<file path="src/rtl/mips_pkg.sv">
// Shared types and constants for the mips front end.
package mips_pkg;

    localparam int unsigned INSTR_W = 32;
    localparam int unsigned ADDR_W  = 32;

    localparam logic [ADDR_W-1:0] RESET_PC_DEFAULT = 32'h0000_0000;

    typedef enum logic [0:0] {
        RUN,
        KILL
    } fetch_state_t;

    typedef struct packed {
        logic [INSTR_W-1:0] instr;
        logic [ADDR_W-1:0]  pc;
    } fetch_entry_t;

endpackage

</file>
<file path="src/rtl/fetch_fifo.sv">
// Instruction buffer between fetch and decode; flush wins over push and pop.
module fetch_fifo
    import mips_pkg::*;
#(
    parameter int unsigned Depth = 2
) (
    input  logic                     clk_i,
    input  logic                     rst_i,
    input  logic                     push_i,
    input  fetch_entry_t             push_data_i,
    input  logic                     pop_i,
    input  logic                     flush_i,
    output fetch_entry_t             head_o,
    output logic                     valid_o,
    output logic [$clog2(Depth):0]   count_o
);

    localparam int unsigned PtrW = $clog2(Depth);
    localparam int unsigned CntW = PtrW + 1;

    fetch_entry_t    mem_q [Depth];
    logic [PtrW-1:0] wr_ptr_q;
    logic [PtrW-1:0] rd_ptr_q;
    logic [CntW-1:0] count_q;
    logic            do_pop;

    assign do_pop = pop_i && (count_q != '0);

    // Depth is a power of two, so the pointers wrap on their own.
    always_ff @(posedge clk_i or posedge rst_i) begin
        if (rst_i) begin
            for (int i = 0; i < Depth; i++) begin
                mem_q[i] <= '0;
            end
            wr_ptr_q <= '0;
            rd_ptr_q <= '0;
            count_q  <= '0;
        end else if (flush_i) begin
            wr_ptr_q <= '0;
            rd_ptr_q <= '0;
            count_q  <= '0;
        end else begin
            if (push_i) begin
                mem_q[wr_ptr_q] <= push_data_i;
                wr_ptr_q        <= wr_ptr_q + 1'b1;
            end
            if (do_pop) begin
                rd_ptr_q <= rd_ptr_q + 1'b1;
            end
            count_q <= count_q + CntW'(push_i) - CntW'(do_pop);
        end
    end

    assign head_o  = mem_q[rd_ptr_q];
    assign valid_o = (count_q != '0);
    assign count_o = count_q;

    push_has_room: assert property (@(posedge clk_i) disable iff (rst_i)
        (push_i && !flush_i) |-> (count_q < CntW'(Depth)));

endmodule

</file>
<file path="src/rtl/instr_fetch.sv">
// Fetch stage: program counter, req/ack issue logic and redirect handling.
module instr_fetch
    import mips_pkg::*;
#(
    parameter logic [ADDR_W-1:0] RESET_PC   = RESET_PC_DEFAULT,
    parameter int unsigned       FIFO_DEPTH = 2
) (
    input  logic               clk,
    input  logic               reset,
    output logic               imem_req,
    output logic [ADDR_W-1:0]  imem_addr,
    input  logic               imem_ack,
    input  logic [INSTR_W-1:0] imem_rdata,
    input  logic               redirect_valid,
    input  logic [ADDR_W-1:0]  redirect_pc,
    output logic               instr_valid,
    output logic [INSTR_W-1:0] instr,
    output logic [ADDR_W-1:0]  instr_pc,
    input  logic               instr_ready
);

    localparam int unsigned CntW = $clog2(FIFO_DEPTH) + 1;

    fetch_state_t      state_q;
    logic [ADDR_W-1:0] fetch_pc_q;
    logic [ADDR_W-1:0] kill_pc_q;
    logic              req_q;

    logic              ack_fire;
    logic              push;
    logic              pop;
    logic [ADDR_W-1:0] redirect_tgt;
    logic [CntW-1:0]   count;
    logic [CntW-1:0]   count_next;
    fetch_entry_t      head;
    fetch_entry_t      push_entry;

    assign ack_fire     = imem_ack && req_q;
    assign push         = ack_fire && (state_q == RUN) && !redirect_valid;
    assign pop          = instr_valid && instr_ready;
    assign redirect_tgt = redirect_pc & {{(ADDR_W-2){1'b1}}, 2'b00};
    assign push_entry   = '{instr: imem_rdata, pc: fetch_pc_q};

    always_comb begin
        count_next = '0;
        if (!redirect_valid) begin
            count_next = count + CntW'(push) - CntW'(pop);
        end
    end

    always_ff @(posedge clk or posedge reset) begin
        if (reset) begin
            state_q    <= RUN;
            fetch_pc_q <= RESET_PC;
            kill_pc_q  <= RESET_PC;
            req_q      <= 1'b0;
        end else begin
            if (redirect_valid) begin
                if (!req_q || ack_fire) begin
                    state_q    <= RUN;
                    fetch_pc_q <= redirect_tgt;
                end else begin
                    state_q   <= KILL;
                    kill_pc_q <= redirect_tgt;
                end
            end else if (ack_fire) begin
                state_q    <= RUN;
                fetch_pc_q <= (state_q == KILL) ? kill_pc_q : fetch_pc_q + ADDR_W'(4);
            end
            // With nothing left outstanding the FSM is back in RUN, so only room matters.
            req_q <= (req_q && !ack_fire) || (count_next < CntW'(FIFO_DEPTH));
        end
    end

    fetch_fifo #(
        .Depth (FIFO_DEPTH)
    ) u_fifo (
        .clk_i       (clk),
        .rst_i       (reset),
        .push_i      (push),
        .push_data_i (push_entry),
        .pop_i       (pop),
        .flush_i     (redirect_valid),
        .head_o      (head),
        .valid_o     (instr_valid),
        .count_o     (count)
    );

    assign imem_req  = req_q;
    assign imem_addr = fetch_pc_q;
    assign instr     = head.instr;
    assign instr_pc  = head.pc;

endmodule
</file>
<file path="config.mk">
export PLATFORM = ihp-sg13g2
export DESIGN_NAME = instr_fetch
export DESIGN_NICKNAME = d
export VERILOG_FILES = /design/src/rtl/mips_pkg.sv /design/src/rtl/fetch_fifo.sv /design/src/rtl/instr_fetch.sv
export SDC_FILE = /design/constraint.sdc
export NUM_CORES = 1
export LEC_CHECK = 0
export BUFFER_PORTS_ARGS = -buffer_cell sg13g2_buf_2
export CORE_MARGIN = 25
export CORE_UTILIZATION = 55
export CTS_BUF_LIST = sg13g2_buf_4
export DETAILED_ROUTE_END_ITERATION = 7
export GPL_TIMING_DRIVEN = 0
export MAX_ROUTING_LAYER = Metal4
export PLACE_DENSITY = 0.92
export SLEW_MARGIN = 20
export SYNTH_ARGS = -nofsm -noshare
export SYNTH_HDL_FRONTEND = slang
export SYNTH_SLANG_ARGS = --single-unit
</file>
<file path="constraint.sdc">
create_clock -name clk -period 7.6 [get_ports clk]
set_input_delay 0.76 -clock clk [delete_from_list [all_inputs] [get_ports clk]]
set_output_delay 0.76 -clock clk [all_outputs]
set_load 0.005 [all_outputs]
</file>
# Word-level counts from Yosys, hierarchy flattened

Cells that the tools add are included.

Flip-flop bits (word level): 196
Bits of input ports: 69
Output and inout port bits: 98
Logic and storage cells: 65

Mux-type cells: 19
Reduce and logical (&&, ||, !) cells: 19
Order comparisons: 4
Bitwise logic cells: 5
Add/sub/neg operators: 6
Eq/ne operators: 1

Operators by type and width:

| cell                    | number |
|---|---|
| $mux W64                | 4 |
| $bwmux W128             | 1 |
| $mux W32                | 4 |
| $demux W64 S1           | 1 |
| $add A32 B3 Y32 const B | 1 |
| $reduce_bool A2 Y1      | 4 |
| $logic_and A1 B1 Y1     | 7 |
| $mux W1                 | 7 |
| $reduce_and A2 Y1       | 3 |
| $ge A2 B2 Y1 const B    | 2 |
| $mux W2                 | 2 |
| $not A1 Y2              | 2 |
| $sub A2 B1 Y2           | 2 |
| $logic_not A1 Y1        | 3 |
| $not A1 Y1              | 3 |
| $add A1 B1 Y1 const B   | 2 |
| $add A2 B1 Y2           | 1 |
| $logic_or A1 B1 Y1      | 2 |
| $lt A2 B1 Y1 const B    | 1 |
| $lt A2 B2 Y1 const B    | 1 |
| $ne A2 B1 Y1 const B    | 1 |

# Longest topological paths before layout

Gate-level depths: netlist of the first run.

Depth in word-level cells: 8
Mapped depth: 11
Depth with buffers taken out: 5

# Hierarchy

Synthesis of the first run repeated with hierarchy kept, for this count alone.

Cell total of the unflattened synthesis: 746
Area total of the unflattened synthesis: 17,221.5 um2

Modules (own cells, without submodules):

| module      | times used | area each (um2) | cells an instance |
|---|---|---|---|
| fetch_fifo  | 1          | 10,804.8        | 365 |
| instr_fetch | 1          | 6,416.7         | 381 |

# Worst setup path after synthesis of the first run

No wires, ideal clock.

Kind: input-to-reg
From: input port redirect_valid
To: register u_fifo.mem_q[100] in the netlist's numbering
Path buffers: 6
Stages on the path: 10
Library setup time: 0.122 ns
Data required time: 7.478 ns
Slack: 5.714 ns
Data arrival time: 1.765 ns
Cells stage by stage: buf_2 mux2_1 buf_1 and2_1 buf_2 nand2b_1 buf_2 buf_4 buf_2 mux2_1

Word-level cells in the longest chain between the ends: 3
Elaborated cells between the ends (all ways): 4

RTL lines:

| what                                 | line              | text |
|---|---|---|
| from (decl)                          | instr_fetch.sv:14 | `input logic redirect_valid,` |
| $logic_not A1 Y1                     | n/a               |  |
| $logic_and A1 B1 Y1                  | instr_fetch.sv:39 | `assign push = ack_fire && (state_q == RUN) && !redirect_valid;` |
| $reduce_and A2 Y1 (no source line) * | n/a               |  |
| to (signal, indexed assignment)      | fetch_fifo.sv:44  | `mem_q[wr_ptr_q] <= push_data_i;` |
| to (decl)                            | fetch_fifo.sv:21  | `fetch_entry_t mem_q [Depth];` |

Mark *: on every way between the ends. The rest lies on a longest branch, timed or not.
A chain may end at the register's enable or synchronous reset.

# Worst setup path after layout of the first run

From: register u_fifo.rd_ptr_q
To: output port instr_pc[16]

Word-level cells in the longest chain between the ends: 4

RTL lines:

| what                                         | line              | text |
|---|---|---|
| from (decl)                                  | fetch_fifo.sv:23  | `logic [PtrW-1:0] rd_ptr_q;` |
| from (signal assigned)                       | fetch_fifo.sv:48  | `rd_ptr_q <= rd_ptr_q + 1'b1;` |
| $not A1 Y2 (implied by the code)             | fetch_fifo.sv:54  | `assign head_o = mem_q[rd_ptr_q];` |
| $mux W64 (implied by the code) (3 in series) | fetch_fifo.sv:54  |  |
| to (decl)                                    | instr_fetch.sv:18 | `output logic [ADDR_W-1:0] instr_pc,` |

Every way passes these cells. The select of a mux whose other input is x is not followed.

==> results.cfg, run 1 <==
[status]
status = finished, violations left
violations = max-fanout violations

[cells_and_area]
layout_commonest_cell = mux2_1
drive_gt1_frac = 0.220
final_nets = 1157
mostFrequentLayoutCells = mux2_1 (208), dfrbpq_1 (190), buf_2 (180)
area_growth_pct = 16.7
antenna_cells = 0
fill_cells = 1352

[sta]
period_share = 0.324
finalSetupTns_ns = 0
slew_headroom = 0.884
drv_fanout = 1
hold_viol_final = 0
finalSetupViolCount = 0
whs_ns = 0.289
max_freq_mhz = 407
tightestPinTransition_ns = 0.292
fin_skew_ns = 0.0154
rsz0062_at_grt = false
fin_crit_ns = 2.46
maxSlewViolCount = 0

[logic_synthesis]
syn_area_um2 = 16700
synth_cell_type_count = 35
yosysWarnings = 1
ys_seq_area_frac = 0.556
avgSynthCellArea_um2 = 21.2
syn-instance-count = 791
synth_seq_cells = 190

[routing]
detail-route-antenna-nets = 0
num_vias = 7138
drcViolationCount = 0
drtIter0Drc = 390
vias_per_cell = 6.56
drt-total-wl_um = 37300
drt_pass1_iterations = 4
wl_per_cell_um = 34.3

[grt]
overflow = 0
grt_pass1_vias = 7484
gr-usage-all-layers = 0.132
grt_first_pass_wirelength_um = 55300
antenna_found_initial = 0
grt_max_degree = 17

[cts]
cts_buffer_depth = 3
cts_resized = 0
hold_buffers = 0
clkSinkCount = 190
postCtsSetupRepairBufs = 0
insertion_delay_ns = 0.41
cts_max_level = 5
cts_made_buffers = 49
clkTransAtPathRegs_ns = 0.05
cts_root_buffer = buf_4
cts_tree = built

[setup_path]
crit_slowest_cell = buf_1
cp-startpoint = u_fifo.rd_ptr_q$_DFFE_PP0P_
reg2reg_depth = 13
path_cells = buf_1, buf_1, buf_1, buf_1, mux2_1, buf_2
r2r_slack_ns = 5.50
criticalPathCategory = reg2out
r2r-start = state_q$_DFFE_PP0P_
crit_path_end_kind = output pin
worstPathRequired_ns = 6.84
r2r-end = u_fifo.mem_q[2]$_DFFE_PP0P_
crit_path_max_incr_delay_ns = 0.25
cp_max_fo = 8
startpoint_type = register
crit_top_cell = buf_1
worstPathArrival_ns = 1.70

[die]
die_area_um2 = 50400
chipHeight_um = 225
start_util = 0.567
io-pin-count = 167
core_area_um2 = 29600
nWellTaps = 0
dieWidth_um = 225
rows = 45

[power_and_ir_drop]
powerDensity_nw_per_um2 = 140
peakVddDrop_v = 0.00189
p_leak_nw = 763

[place]
dpl.hpwl_um = 29500
place_congestion = 0.671
io_buffers = 159

[run]
cap_violations = 0

[min_path]
hold_path_depth = 2
hold_class = reg2reg
min_to = u_fifo.mem_q[82]$_DFFE_PP0P_
hold_start = u_fifo.mem_q[82]$_DFFE_PP0P_
logic make-up (layout without fill, tap and decap cells):
kind of cell,count (synthesis),in the layout,synth area share
flip-flops,190,190,0.556
AND/OR/NAND/NOR,196,196,0.109
multiplexers,210,210,0.228
buffers and inverters,89,383,0.0441
XOR/XNOR,3,3,0.00260
other,1,4,0.000433
AO/OA/AOI/OAI,102,102,0.0605
cell usage after synthesis:
| master | instances | area share |
|---|---|---|
| nor2b_1 | 25 | 0.014 |
| o21ai_1 | 43 | 0.023 |
| mux2_2 | 2 | 0.0024 |
| buf_16 | 1 | 0.0027 |
| and4_1 | 5 | 0.0043 |
| nor3_2 | 1 | 0.00098 |
| or2_1 | 8 | 0.0043 |
| nor3_1 | 6 | 0.0033 |
| a21o_1 | 8 | 0.0061 |
| nor4_2 | 1 | 0.0013 |
| and2_1 | 10 | 0.0054 |
| nand2_1 | 40 | 0.017 |
| and3_1 | 8 | 0.0061 |
| dfrbpq_1 | 190 | 0.56 |
| buf_2 | 21 | 0.011 |
| nor2_1 | 24 | 0.010 |
| nand2b_1 | 12 | 0.0065 |
| or4_1 | 3 | 0.0026 |
| inv_1 | 12 | 0.0039 |
| tielo | 1 | 0.00043 |
| buf_4 | 3 | 0.0026 |
| xnor2_1 | 1 | 0.00087 |
| nor4_1 | 5 | 0.0033 |
| a21oi_1 | 22 | 0.012 |
| nor2_2 | 1 | 0.00065 |
| nand3b_1 | 4 | 0.0030 |
| buf_8 | 1 | 0.0014 |
| a221oi_1 | 2 | 0.0017 |
| a22oi_1 | 27 | 0.017 |
| xor2_1 | 2 | 0.0017 |
| nand4_1 | 16 | 0.010 |
| nand3_1 | 23 | 0.012 |
| or3_1 | 4 | 0.0030 |
| buf_1 | 51 | 0.022 |
| mux2_1 | 208 | 0.23 |
metal layers:
layer   vias to the layer above  wire length (um)  global-route usage
Metal5                        -                 0                   -
Metal4                        0              1690             0.00394
Metal3                      266             16800               0.154
Metal2                     3330             18800               0.232
Metal1                     3542                 -                   -
registers in the layout, summed over array words and instances (netlist names):
name / cells
u_fifo.mem_q: 124
imem_addr: 30
kill_pc_q: 30
u_fifo.count_o: 2
imem_req: 1
state_q: 1
u_fifo.rd_ptr_q: 1
u_fifo.wr_ptr_q: 1
how the worst max path moves through the flow:
stage | to | slack (ns) | cells after the start
floorplan | imem_addr[10]$_DFFE_PP0P_ | 3.41 | 1
global placement | kill_pc_q[22]$_DFFE_PP0P_ | 2.29 | 2
detailed placement | u_fifo.mem_q[5]$_DFFE_PP0P_ | 4.91 | 13
CTS | instr_pc[16] | 5.09 | 6
global route | instr_pc[16] | 4.99 | 6
finish | instr_pc[16] | 5.14 | 6
stage by stage:
| step | power, mW | setup slack (ns) | utilization | cell area, um2 | cells |
|---|---|---|---|---|---|
| floorplan | 2.07 | 3.41 | - | 16800 | 794 |
| detailed placement | 2.27 | 4.91 | 0.637 | 18800 | 1037 |
| global placement | 2.25 | 2.29 | 0.616 | 18200 | 953 |
| finish | 2.73 | 5.14 | 0.661 | 19500 | 1088 |
| global route | 2.83 | 4.99 | 0.661 | 19500 | 1088 |
| CTS | 2.73 | 5.09 | 0.661 | 19500 | 1088 |
worst max-delay path: cells and delay by family, from the launching register on:
family | cells | cell delay, ns
DFF | 1 | 0.18
muxes | 1 | 0.25
buffers and inverters | 5 | 0.86
power breakdown:
part | total, mW | switching, mW | internal (mW)
combinational | 0.472 | 0.196 | 0.275
clock | 0.472 | 0.235 | 0.237
sequential | 1.78 | 0.0965 | 1.69
layout make-up:
class,instances,area [um2],area share
Sequential cell,190,9310,0.476
Inverter,12,65.3,0.00334
Clock buffer,49,711,0.0364
Multi-Input combinational cell,511,6700,0.343
Buffer,77,673,0.0344
Clock inverter,2,10.9,0.000557
Timing Repair Buffer,243,2050,0.105
Tie cell,4,29.0,0.00149
Power figures use the tool's default switching activity.
==> run 2: changes to the inputs <==
clock period = 2.43 ns   (was 7.6 ns; I/O delays follow)
==> results.cfg, run 2 (synthesis gave the netlist of run 1 again) <==
[place]
dp_slack_ns = 0.261
io_buffers = 159
place_congestion = 0.654
dpl.hpwl_um = 30000

[setup_path]
r2r-end = u_fifo.mem_q[2]$_DFFE_PP0P_
criticalPathCategory = reg2reg
worstPathRequired_ns = 2.70
reg2reg_depth = 13
crit_family = buffers and inverters
cp_max_fo = 8
path_cells = buf_2, nor2_1, buf_1, buf_1, and2_1, buf_2, nand2_1, buf_2, buf_4, buf_1, buf_2, buf_1, mux2_1
crit_path_end_kind = register
r2r-start = state_q$_DFFE_PP0P_
crit_path_max_incr_delay_ns = 0.28
crit_slowest_cell = buf_1
startpoint_type = register
r2r_slack_ns = 0.33
worstPathArrival_ns = 2.38
path_buf_inv = 9

[cts]
clkTransAtPathRegs_ns = 0.05
cts_root_buffer = buf_4
cts_resized = 0
clkSinkCount = 190
insertion_delay_ns = 0.40
cts_buffer_depth = 3
cts_tree = built
cts_made_buffers = 49
cts_max_level = 5

[die]
rows = 45
nWellTaps = 0
chipHeight_um = 225
io-pin-count = 167
die_area_um2 = 50400
start_util = 0.567
core_area_um2 = 29600
dieWidth_um = 225

[grt]
overflow = 0
antenna_found_initial = 0
use_metal4 = 0.00274
busiest_layer = Metal2
grt_pass1_vias = 7449
grt_max_degree = 17
grt_first_pass_wirelength_um = 56300
grt_use_metal3 = 0.152
gr-usage-all-layers = 0.135
metal2_usage = 0.246

[power_and_ir_drop]
p_leak_nw = 750
p_total_mw = 8.57
peakVddDrop_v = 0.00798
powerDensity_nw_per_um2 = 431

[cells_and_area]
fill_cells = 1331
area_growth_pct = 18.7
layout_commonest_cell = mux2_1
largest_reg_flops = 124
mostFrequentLayoutCells = mux2_1 (208), dfrbpq_1 (190), buf_2 (180)
regMostFlops = u_fifo.mem_q
drive_gt1_frac = 0.217
antenna_cells = 0
final_nets = 1177

[sta]
fin_crit_ns = 2.10
maxSlewViolCount = 0
rsz0062_at_grt = false
finalSetupViolCount = 0
max_freq_mhz = 475
hold_viol_final = 0
fin_skew_ns = 0.0150
worst_slack_ns = 0.325
tightestPinTransition_ns = 0.302
period_share = 0.866
slew_headroom = 0.879
drv_fanout = 1

[run]
cap_violations = 0

[routing]
wl_per_cell_um = 34.5
drcViolationCount = 0
vias_per_cell = 6.64
drt_pass1_iterations = 5
num_vias = 7354
drt-total-wl_um = 38200
drtIter0Drc = 443
detail-route-antenna-nets = 0

[min_path]
hold_start = redirect_pc[25]
min_to = kill_pc_q[25]$_DFFE_PP0P_
hold_path_depth = 2
hold_class = in2reg

[status]
status = finished, violations left
violations = max-fanout violations
[run 2: area by class of cell]
| class | instances | area [um2] | share of cell area |
|---|---|---|---|
| sequential | 190 | 9310 | 0.468 |
| multi-input combinational | 511 | 6700 | 0.337 |
| timing repair buffer | 263 | 2380 | 0.120 |
| clock buffer | 49 | 711 | 0.0358 |
| buffer | 77 | 673 | 0.0339 |
| inverter | 12 | 67.1 | 0.00338 |
| tie | 4 | 29.0 | 0.00146 |
| clock inverter | 2 | 10.9 | 0.000548 |
[run 2: what timing repair did]
item / CTS / global route
setup buffers: 0 / 0
endpoints found under the hold margin: 0 / 24
hold buffers: 0 / 20
[run 2: layer usage]
| layer | part of all wire | vias up | wire [um] |
|---|---|---|---|
| Metal4 | 0.056 | 0 | 2120 |
| Metal3 | 0.44 | 312 | 16700 |
| Metal1 | - | 3593 | - |
| Metal2 | 0.51 | 3449 | 19300 |
| Metal5 | 0 | - | 0 |
[run 2: metrics by stage]
step	TNS (ns)	hold slack [ns]	instances	utilization	cell area, um2
floorplan	0	0.262	794	-	16800
global placement	-41.65	0.271	953	0.616	18200
detailed placement	0	0.276	1037	0.637	18800
CTS	0	0.0183	1088	0.661	19500
global route	0	-0.00000544	1108	0.672	19900
finish	0	0.0458	1108	0.672	19900
[run 2: worst max path at each step]
stage                              from                          end  cells after the start
finish              state_q$_DFFE_PP0P_  u_fifo.mem_q[2]$_DFFE_PP0P_                     13
global route        state_q$_DFFE_PP0P_  u_fifo.mem_q[2]$_DFFE_PP0P_                     13
CTS                 state_q$_DFFE_PP0P_  u_fifo.mem_q[2]$_DFFE_PP0P_                     13
detailed placement       redirect_valid  u_fifo.mem_q[2]$_DFFE_PP0P_                     13
global placement                  reset    kill_pc_q[16]$_DFFE_PP0P_                      2
floorplan                         reset    imem_addr[10]$_DFFE_PP0P_                      1
[run 2: power by group]
| group | total [mW] | internal (mW) | switching [mW] |
|---|---|---|---|
| logic | 1.50 | 0.878 | 0.623 |
| registers | 5.59 | 5.27 | 0.312 |
| clock network | 1.48 | 0.741 | 0.742 |
==> run 3: changes to the inputs <==
SYNTH_HIERARCHICAL = 1   (was unset)
==> results.cfg, run 3 <==
[logic_synthesis]
synth_area_leaders = dfrbpq_1 (55%), mux2_1 (17%), mux2_2 (7.5%), buf_16 (2.1%), o21ai_1 (1.9%)
syn_area_um2 = 17200
ys_seq_area_frac = 0.552
synth_commonest_cells = dfrbpq_1 (194), mux2_1 (159), mux2_2 (65)
avgSynthCellArea_um2 = 23.1
yosysMostFrequentCell = dfrbpq_1
yosysWarnings = 4
synth_top_area_frac = 0.552
syn-instance-count = 746
synth_seq_cells = 194
ys.flop_type = dfrbpq_1
synth_area_leader_cell = dfrbpq_1
synth_cell_type_count = 37

[routing]
highest_layer = Metal4
detail-route-antenna-nets = 0
wl_metal2_um = 19400
metal3_length_um = 17500
drcViolationCount = 0
drt_pass1_iterations = 5
vias_per_cell = 6.81
wl_metal4_um = 1940
drt-total-wl_um = 38900
num_vias = 7278
wl_per_cell_um = 36.4
drtIter0Drc = 518

[setup_path]
r2r-start = state_q$_DFFE_PP0P_
reg2reg_depth = 13
worstPathRequired_ns = 2.70
cp-startpoint = state_q$_DFFE_PP0P_
startpoint_type = register
cp_max_fo = 8
criticalPathCategory = reg2reg
crit_path_end_kind = register
worstPathArrival_ns = 2.55

[status]
violations = max-fanout violations
status = finished, violations left

[power_and_ir_drop]
power.switching_mw = 1.66
seq_power_share = 0.653
combPwrFrac = 0.174
p_total_mw = 8.60
switching_share = 0.193
p_leak_nw = 798
powerDensity_nw_per_um2 = 422
peakVddDrop_v = 0.00398
p_clk_frac = 0.173
internal-power_mw = 6.94

[die]
core_area_um2 = 30600
start_util = 0.562
die_area_um2 = 51500
io-pin-count = 167
chipHeight_um = 227
dieWidth_um = 227
nWellTaps = 0
rows = 46

[cells_and_area]
area_growth_pct = 18.3
regMostFlops = u_fifo/mem_q
layout_commonest_cell = dfrbpq_1
antenna_cells = 0
largest_reg_flops = 128
final_nets = 1137
mostFrequentLayoutCells = dfrbpq_1 (193), buf_2 (183), mux2_1 (159)
drive_gt1_frac = 0.304

[sta]
finalSetupTns_ns = 0
whs_ns = 0.0370
slew_headroom = 0.861
rsz0062_at_grt = false
tightestPinTransition_ns = 0.349
drv_fanout = 1
fin_crit_ns = 2.28
hold_viol_final = 0
maxSlewViolCount = 0
fin_skew_ns = 0.0175
max_freq_mhz = 439
period_share = 0.937
finalSetupViolCount = 0

[cts]
cts_buffer_depth = 3
cts_tree = built
clkSinkCount = 194
insertion_delay_ns = 0.40
clkTransAtPathRegs_ns = 0.05
postCtsSetupRepairBufs = 0
cts_root_buffer = buf_4
cts_made_buffers = 49
cts_max_level = 5

[place]
place_congestion = 0.691
io_buffers = 162
dpl.hpwl_um = 30700

[grt]
gr-usage-all-layers = 0.137
antenna_found_initial = 0
overflow = 0
grt_max_degree = 17
grt_pass1_vias = 7550
grt_first_pass_wirelength_um = 57300

[min_path]
hold_start = redirect_pc[30]
hold_class = in2reg
hold_path_depth = 2

[run]
cap_violations = 0
-- run 3: cell count changes after synthesis, moves of 7 or more --
| cell | change |
|---|---|
| buf_2 | -10 |
| buf_1 | -27 |
| o21ai_1 | -7 |
| mux2_1 | -49 |
| nor2b_1 | -22 |
| mux2_2 | +63 |
| buf_8 | +8 |
| buf_16 | +7 |
| nand2_1 | -13 |
-- run 3: path summary, 6_finish.rpt --
kind / slack [ns] / end
setup / recovery: 0.15 / u_fifo/mem_q[106]$_DFFE_PP0P_
hold / removal: 0.04 / kill_pc_q[30]$_DFFE_PP0P_
setup reg to reg: 0.15 / u_fifo/mem_q[106]$_DFFE_PP0P_
hold reg to reg: 0.31 / kill_pc_q[14]$_DFFE_PP0P_
max in group asynchronous: 0.97 / u_fifo/mem_q[69]$_DFFE_PP0P_
min in group asynchronous: 0.26 / kill_pc_q[4]$_DFFE_PP0P_
-- run 3: timing repair --
action,4_1_cts,5_1_grt
resized for setup,11,3
hold endpoints to repair,2,15
pin swaps,0,0
hold buffers,1,14
setup endpoints to repair,85,66
-- run 3: kinds of logic (layout without fill, tap and decap cells) --
kind of cell / after synthesis / in the layout / share of synthesized area
muxes: 224 / 224 / 0.243
DFF: 194 / 194 / 0.552
and+or+nand+nor: 157 / 157 / 0.0877
AOI/OAI and AO/OA: 103 / 103 / 0.0611
buffers and inverters: 64 / 381 / 0.0536
xor gates and xnor gates: 3 / 3 / 0.00253
other: 1 / 6 / 0.000421
-- run 3: worst max-delay path: stages, from the launching register on --
cell	delay, ns
dfrbpq_2	0.25
or2_1	0.14
buf_2	0.09
buf_1	0.15
buf_1	0.15
buf_2	0.16
nor2_2	0.13
nor2b_2	0.16
nor2b_2	0.16
buf_16	0.10
buf_4	0.17
buf_16	0.11
buf_2	0.15
mux2_2	0.21
-- run 3: layout make-up --
class | instances | area (um2)
fillers | 1378 | 10300
flip-flops and latches | 194 | 9510
multi-input cells | 487 | 6790
repair buffers | 267 | 2390
plain buffers | 52 | 856
clock buffers | 49 | 711
inverters | 11 | 61.7
tie cells | 6 | 43.5
clock inverters | 2 | 10.9
-- run 3: per-layer routing --
metal | up-vias | track usage
Metal4 | 0 | 0.00434
Metal3 | 300 | 0.157
Metal1 | 3527 | -
Metal5 | - | -
Metal2 | 3451 | 0.242
-- run 3: power groups by stage --
| stage | sequential (mW) | clock, mW | combinational (mW) |
|---|---|---|---|
| after floorplan | 5.57 | 0 | 0.852 |
| after global placement | 5.67 | 0 | 1.37 |
| after detailed placement | 5.67 | 0 | 1.48 |
| after CTS | 5.61 | 1.49 | 1.50 |
| after global routing | 5.67 | 1.62 | 1.62 |
| final | 5.62 | 1.49 | 1.49 |
-- run 3: metrics by stage --
step | cell area (um2) | utilization | cells | setup slack (ns)
6_report | 20400 | 0.665 | 1068 | 0.153
5_1_grt | 20400 | 0.665 | 1068 | 0.0320
4_1_cts | 20100 | 0.658 | 1055 | 0.0410
3_5_place_dp | 19400 | 0.633 | 1003 | -0.774
3_3_place_gp | 18700 | 0.611 | 913 | 0.369
2_1_floorplan | 17300 | - | 751 | 0.797
